File: src/rtl/dbus_mem_responder_if.sv
// rtl/dbus_mem_responder_if.sv - CPU data-bus request/response signal bundle.
interface dbus_mem_responder_if #(
  parameter int DBUS_AW   = 8,
  parameter int DBUS_DW   = 32,
  parameter int DBUS_ISEL = DBUS_DW / 8
);
  logic                 req_m2dbiu;
  logic [DBUS_AW-1:0]   adr_m2dbiu;
  logic [DBUS_DW-1:0]   dat_m2dbiu;
  logic                 we_m2dbiu;
  logic [DBUS_ISEL-1:0] sel_m2dbiu;
  logic [DBUS_DW-1:0]   dat_dbiu2m;
  logic                 ack_dbiu2m;

  modport master (
    output req_m2dbiu, adr_m2dbiu, dat_m2dbiu, we_m2dbiu, sel_m2dbiu,
    input  dat_dbiu2m, ack_dbiu2m
  );

  modport slave (
    input  req_m2dbiu, adr_m2dbiu, dat_m2dbiu, we_m2dbiu, sel_m2dbiu,
    output dat_dbiu2m, ack_dbiu2m
  );
endinterface

File: src/rtl/dbus_mem_responder.sv
// rtl/dbus_mem_responder.sv - Wait-state register-file slave on the CPU data bus.
module dbus_mem_responder #(
  parameter int          DBUS_AW     = 8,
  parameter int          DBUS_DW     = 32,
  parameter int          DBUS_ISEL   = DBUS_DW / 8,
  parameter int          DEPTH_WORDS = 64,
  parameter int          WAIT_CYCLES = 2,
  parameter logic [31:0] INIT_BASE   = 32'hC0DE_0000
) (
  input  logic                       clk,
  input  logic                       resetn,
  dbus_mem_responder_if.slave        bus,
  output logic                       busy
);
  localparam int OFS = $clog2(DBUS_ISEL);
  localparam int IW  = $clog2(DEPTH_WORDS);

  localparam logic [1:0] ST_IDLE = 2'd0;
  localparam logic [1:0] ST_WAIT = 2'd1;
  localparam logic [1:0] ST_ACK  = 2'd2;
  localparam logic [1:0] ST_DONE = 2'd3;

  logic [1:0]           state;
  logic [3:0]           cnt;
  logic [IW-1:0]        cap_idx;
  logic [DBUS_DW-1:0]   cap_dat;
  logic                 cap_we;
  logic [DBUS_ISEL-1:0] cap_sel;
  logic [DBUS_DW-1:0]   rdat;
  logic                 ack;
  logic [DBUS_DW-1:0]   lane_mask;
  logic                 access;
  logic                 wr_en;
  logic [DBUS_DW-1:0]   mem_q [DEPTH_WORDS];

  // Offset and upper address bits are deliberately dropped so addresses alias.
  logic unused_adr;
  assign unused_adr = ^bus.adr_m2dbiu;

  always_comb begin
    lane_mask = '0;
    for (int b = 0; b < DBUS_ISEL; b++) begin
      lane_mask[8*b +: 8] = {8{cap_sel[b]}};
    end
  end

  assign access = (state == ST_WAIT) && bus.req_m2dbiu && (cnt == 4'd0);
  assign wr_en  = access && cap_we;

  for (genvar w = 0; w < DEPTH_WORDS; w++) begin : g_word
    logic [DBUS_DW-1:0] word;
    always_ff @(posedge clk or negedge resetn) begin
      if (!resetn) begin
        word <= DBUS_DW'(INIT_BASE + 32'(w));
      end else if (wr_en && (cap_idx == IW'(w))) begin
        word <= (word & ~lane_mask) | (cap_dat & lane_mask);
      end
    end
    assign mem_q[w] = word;
  end

  always_ff @(posedge clk or negedge resetn) begin
    if (!resetn) begin
      state   <= ST_IDLE;
      cnt     <= 4'd0;
      cap_idx <= '0;
      cap_dat <= '0;
      cap_we  <= 1'b0;
      cap_sel <= '0;
      rdat    <= '0;
      ack     <= 1'b0;
      busy    <= 1'b0;
    end else begin
      ack  <= 1'b0;
      rdat <= '0;
      case (state)
        ST_IDLE: begin
          if (bus.req_m2dbiu) begin
            cap_idx <= bus.adr_m2dbiu[OFS +: IW];
            cap_dat <= bus.dat_m2dbiu;
            cap_we  <= bus.we_m2dbiu;
            cap_sel <= bus.sel_m2dbiu;
            cnt     <= 4'(WAIT_CYCLES);
            state   <= ST_WAIT;
            busy    <= 1'b1;
          end
        end
        ST_WAIT: begin
          // A dropped request is an abort and takes priority over completion.
          if (!bus.req_m2dbiu) begin
            state <= ST_IDLE;
            busy  <= 1'b0;
          end else if (cnt != 4'd0) begin
            cnt <= cnt - 4'd1;
          end else begin
            state <= ST_ACK;
            ack   <= 1'b1;
            if (!cap_we) begin
              rdat <= mem_q[cap_idx] & lane_mask;
            end
          end
        end
        ST_ACK: begin
          state <= ST_DONE;
        end
        default: begin
          state <= ST_IDLE;
          busy  <= 1'b0;
        end
      endcase
    end
  end

  assign bus.ack_dbiu2m = ack;
  assign bus.dat_dbiu2m = rdat;
endmodule

File: src/flat_wrapper.sv
// flat-port wrapper written by rule: the top's interface ports become plain ports
module dbus_mem_responder_flat 
#(
  parameter int          DBUS_AW     = 8,
  parameter int          DBUS_DW     = 32,
  parameter int          DBUS_ISEL   = DBUS_DW / 8,
  parameter int          DEPTH_WORDS = 64,
  parameter int          WAIT_CYCLES = 2,
  parameter logic [31:0] INIT_BASE   = 32'hC0DE_0000
)
  (clk, resetn, busy, bus_req_m2dbiu, bus_adr_m2dbiu, bus_dat_m2dbiu, bus_we_m2dbiu, bus_sel_m2dbiu, bus_dat_dbiu2m, bus_ack_dbiu2m);
  dbus_mem_responder_if #(.DBUS_AW(DBUS_AW), .DBUS_DW(DBUS_DW), .DBUS_ISEL(DBUS_ISEL)) bus_i ();
  input  logic clk;
  input  logic resetn;
  output logic busy;
  input wire logic [$bits(bus_i.req_m2dbiu)-1:0] bus_req_m2dbiu;
  input wire logic [$bits(bus_i.adr_m2dbiu)-1:0] bus_adr_m2dbiu;
  input wire logic [$bits(bus_i.dat_m2dbiu)-1:0] bus_dat_m2dbiu;
  input wire logic [$bits(bus_i.we_m2dbiu)-1:0] bus_we_m2dbiu;
  input wire logic [$bits(bus_i.sel_m2dbiu)-1:0] bus_sel_m2dbiu;
  output wire logic [$bits(bus_i.dat_dbiu2m)-1:0] bus_dat_dbiu2m;
  output wire logic [$bits(bus_i.ack_dbiu2m)-1:0] bus_ack_dbiu2m;
  assign bus_i.req_m2dbiu = bus_req_m2dbiu;
  assign bus_i.adr_m2dbiu = bus_adr_m2dbiu;
  assign bus_i.dat_m2dbiu = bus_dat_m2dbiu;
  assign bus_i.we_m2dbiu = bus_we_m2dbiu;
  assign bus_i.sel_m2dbiu = bus_sel_m2dbiu;
  assign bus_dat_dbiu2m = bus_i.dat_dbiu2m;
  assign bus_ack_dbiu2m = bus_i.ack_dbiu2m;
  dbus_mem_responder #(.DBUS_AW(DBUS_AW), .DBUS_DW(DBUS_DW), .DBUS_ISEL(DBUS_ISEL), .DEPTH_WORDS(DEPTH_WORDS), .WAIT_CYCLES(WAIT_CYCLES), .INIT_BASE(INIT_BASE)) u_core (.clk(clk), .resetn(resetn), .bus(bus_i), .busy(busy));
endmodule
File: config.mk
export PLATFORM = asap7
export DESIGN_NAME = dbus_mem_responder_flat
export DESIGN_NICKNAME = d
export VERILOG_FILES = /design/src/rtl/dbus_mem_responder_if.sv /design/src/rtl/dbus_mem_responder.sv /design/src/flat_wrapper.sv
export SDC_FILE = /design/constraint.sdc
export NUM_CORES = 2
export LEC_CHECK = 0
export BUFFER_PORTS_ARGS = -buffer_cell BUFx2_ASAP7_75t_R
export CORE_MARGIN = 1
export CORE_UTILIZATION = 70
export CORNER = TC
export CTS_BUF_LIST = BUFx4_ASAP7_75t_R BUFx8_ASAP7_75t_R
export DETAILED_ROUTE_END_ITERATION = 8
export MAX_ROUTING_LAYER = M5
export PLACE_DENSITY = 0.89
export SLEW_MARGIN = 40
export SYNTH_ARGS = -nofsm -noshare
export SYNTH_HDL_FRONTEND = slang
export SYNTH_SLANG_ARGS = --single-unit
export TNS_END_PERCENT = 50
File: constraint.sdc
# times in ps, capacitances in fF
create_clock -name clk -period 785 [get_ports clk]
set_clock_uncertainty 5 [all_clocks]
set_input_delay 39.25 -clock clk [delete_from_list [all_inputs] [get_ports clk]]
set_output_delay 39.25 -clock clk [all_outputs]
set_load 2 [all_outputs]
==> results.sh <==
export IMPL_cts_sinks=2131
export IMPL_synthDistinctLibCells=31
export IMPL_dieArea_sq_mm=0.00257
export IMPL_synth_area_sq_mm=0.00166
export IMPL_total_switching_power_w=0.00414
export IMPL_place_hpwl_microns=25300
export IMPL_power_share_switching_pct=40.4
export IMPL_irDropWorstVdd_uv=5020
export IMPL_hold_class="in2reg"
export IMPL_grt_remaining_overflow=0
export IMPL_yosysSeqAreaShare_pct=48.6
export IMPL_yosys_warnings=1
export IMPL_fin_util_pct=76.9
export IMPL_outcome="finished, final reports clean"
export IMPL_cell_internal_pwr_w=0.00612
export IMPL_critPathKind="reg2reg"
export IMPL_cts_post_setup_buffers_inserted=0
export IMPL_timing_final_crit_share_pct=83.8
export IMPL_numPortBuffers=79
export IMPL_wire_length_of_the_first_global_routing_pass_microns=60100
export IMPL_final_setup_tns_ps=0
export IMPL_cts_buffers=239
export IMPL_critical_path_endpoint_type="flip-flop"
export IMPL_design_portCount=82
export IMPL_cap_violations=0
export IMPL_hold_viol=0
export IMPL_clkPwrFrac_pct=25.8
export IMPL_critical_path_peak_fanout=79
export IMPL_ctsHtreeMaxLevel=4
export IMPL_num_vias=119000
export IMPL_synth_main_ff_cell="DFFASRHQNx1"
export IMPL_finalNetCount=13300
export IMPL_area_growth_from_synthesis_to_layout_pct=9.54
export IMPL_max_slew_margin_rel_pct=20.6
export IMPL_cp_arrival_ps=754
export IMPL_post_layout_total_power_w=0.0103
export IMPL_number_of_cells_produced_by_synthesis=11400
export IMPL_num_rows=180
export IMPL_drt_pass1_iterations=7
export IMPL_clk_root_buffer_cell="BUFx8"
export IMPL_timing_critical_path_required_ps=881
export IMPL_resize_count_post_cts=0
export IMPL_chipWidth_microns=50.7
export IMPL_final_period_minus_worst_setup_slack_ps=658
export IMPL_core_area_sq_mm=0.00236
export IMPL_final_max_slew_viol_count=0
export IMPL_yosys_register_bits=2131
export IMPL_insertedDiodeCount=0
export IMPL_grt_max_degree=159
export IMPL_async_flop_share_pct=100
export IMPL_drt_drc_violations_left=0
export IMPL_combinationalPowerShare_pct=45.5
export IMPL_first_global_vias=105000
export IMPL_initial_utilization_pct=70.2
export IMPL_cts_tree="built"
export IMPL_clock_path_buffers=3
export IMPL_route_detailed_wl_per_inst_microns=2.89
export IMPL_cellPowerDensity_mw_per_mm2=5640
export IMPL_number_of_nets_with_antenna_violations_after_routing=0
export IMPL_die_y_microns=50.7
export IMPL_worst_slew_pin_slew_ps=254
export IMPL_clock_fmax_ghz=1.52
export IMPL_post_route_cells_drive_above_1_share_pct=31.7
export IMPL_worst_setup_hold_path_clk_slew_ps=21
export IMPL_synth_avg_cell_area_sq_um=0.146
export IMPL_crit_path_start_kind="flip-flop"
export IMPL_grt_setup_unrepaired="no"
export IMPL_power_leakage_nw=1530
export IMPL_worstSkewPairLatency_ps=131
export IMPL_post_drt_via_cell_ratio=8.52
export IMPL_grtUsageTotal_pct=23.9
export IMPL_routabilityCongestion=0.662
export IMPL_hold_buffers=241
export IMPL_wirelength_microns=40200
export IMPL_drt_iter0_markers=4066
export IMPL_setup_viol=0
export IMPL_part_of_the_power_in_registers_pct=28.7
==> flip-flops by register name (all words and copies together), names as in the netlist <==
signal,flops
u_core.cnt,4
u_core.busy,1
u_core.cap_sel,4
u_core.bus.ack_dbiu2m,1
u_core.cap_we,1
u_core.cap_dat,32
u_core.state,2
u_core.bus.dat_dbiu2m,32
u_core.g_word.word,2048
u_core.cap_idx,6
==> worst paths after layout <==
| kind | slack [ps] | to | startpoint | depth (start not counted) |
|---|---|---|---|---|
| min in group asynchronous | 16 | u_core.g_word[53].word[10]$_DFFE_PN0P_ | resetn | 5 |
| worst max-delay path | 127 | u_core.bus.dat_dbiu2m[27]$_DFF_PN0_ | u_core.cap_idx[1]$_DFFE_PN0P_ | 12 |
| worst min-delay path | 15 | u_core.cap_dat[19]$_DFFE_PN0P_ | bus_dat_m2dbiu[19] | 7 |
| worst max register to register | 127 | u_core.bus.dat_dbiu2m[27]$_DFF_PN0_ | u_core.cap_idx[1]$_DFFE_PN0P_ | 12 |
| worst min register to register | 53 | u_core.g_word[3].word[12]$_DFFE_PN0P_ | u_core.g_word[3].word[12]$_DFFE_PN0P_ | 1 |
| max in group asynchronous | 407 | u_core.g_word[43].word[0]$_DFFE_PN1P_ | resetn | 8 |
==> placed cells by master, fill, tap and decap left out, types with 161 or more instances in the layout <==
cell	Yosys	routed
OA21x2	1075	1075
OA211x2	897	897
INVx1	979	971
NAND2x1	2001	2001
OA33x2	192	192
AOI21x1	1105	1105
TIEHIx1	1	2131
NOR2x1	192	192
AND2x2	904	904
AO21x1	161	161
BUFx2	828	319
AND3x1	230	230
DFFASRHQNx1	2131	2131
BUFx8	0	300
==> final cells by class <==
class                      count  area [sq um]
clock inverter                36          3.43
clock buffer                 387          61.3
fill                       10000           545
inverter                     980          43.1
multi-input combinational   7201           722
tie                         2131          93.2
tap                          451          13.2
sequential                  2131           808
timing repair buffer         608          75.5
==> power by group through the flow <==
stage | clock (W) | combinational (W) | sequential [W]
6_report | 0.00265 | 0.00466 | 0.00294
5_1_grt | 0.00274 | 0.00475 | 0.00295
4_1_cts | 0.00263 | 0.00438 | 0.00295
3_5_place_dp | 0 | 0.00431 | 0.00301
3_3_place_gp | 0 | 0.00412 | 0.00301
2_1_floorplan | 0 | 0.00355 | 0.00294
==> stage by stage <==
stage | std cells | hold slack [ps] | cell area (sq um) | setup WS (ps)
finish | 13900 | 15.4 | 1820 | 127
global route | 13900 | 7.07 | 1820 | 131
CTS | 13900 | 0.0758 | 1800 | 221
detailed placement | 13200 | 53.0 | 1720 | 232
global placement | 13100 | 52.6 | 1700 | 209
floorplan | 13500 | 7.58 | 1750 | 437
==> critical path, stage by stage (launching register included) <==
cell and delay, ps:
DFFASRHQNx1 72, BUFx3 56, BUFx10 57, BUFx24 42, BUFx10 53, BUFx24 30, BUFx24 47, NAND2x1 27
OA211x2 31, OA33x2 29, AO21x1 19, AND3x1 33, OA21x2 31
==> Yosys cell counts (100+ instances only) <==
library cell,count,share of area (%)
AOI21x1,1105,7.8
NOR2x1,192,1.0
BUFx2,828,3.6
DFFASRHQNx1,2131,49
BUFx6f,100,0.88
OA33x2,192,1.7
AND2x2,904,4.8
OR3x1,147,0.77
OA21x2,1075,6.6
INVx1,979,2.6
OA211x2,897,6.3
AND3x1,230,1.2
NAND2x1,2001,11
AO21x1,161,0.85
BUFx3,139,0.73
==> logic make-up after synthesis <==
family	Yosys count	share of synthesized area (%)
AOI/OAI and AO/OA	3494	23.7
adders and majority gates	1	0.00790
buffers and inverters	2055	7.89
DFF	2131	48.6
other	1	0.00263
and+or+nand+nor	3706	19.7
==> layer usage <==
layer / vias up / track usage, % / routed length (microns) / part of all wire, %
M3: 13000 / 39.0 / 20800 / 52
M6: 0 / - / 0 / 0
M1: 39800 / - / - / -
M7: - / - / 0 / 0
M4: 1110 / 5.36 / 7790 / 19
M5: 0 / 3.59 / 1190 / 3.0
M2: 64800 / 42.4 / 10500 / 26
Power figures use the tool's default switching activity.
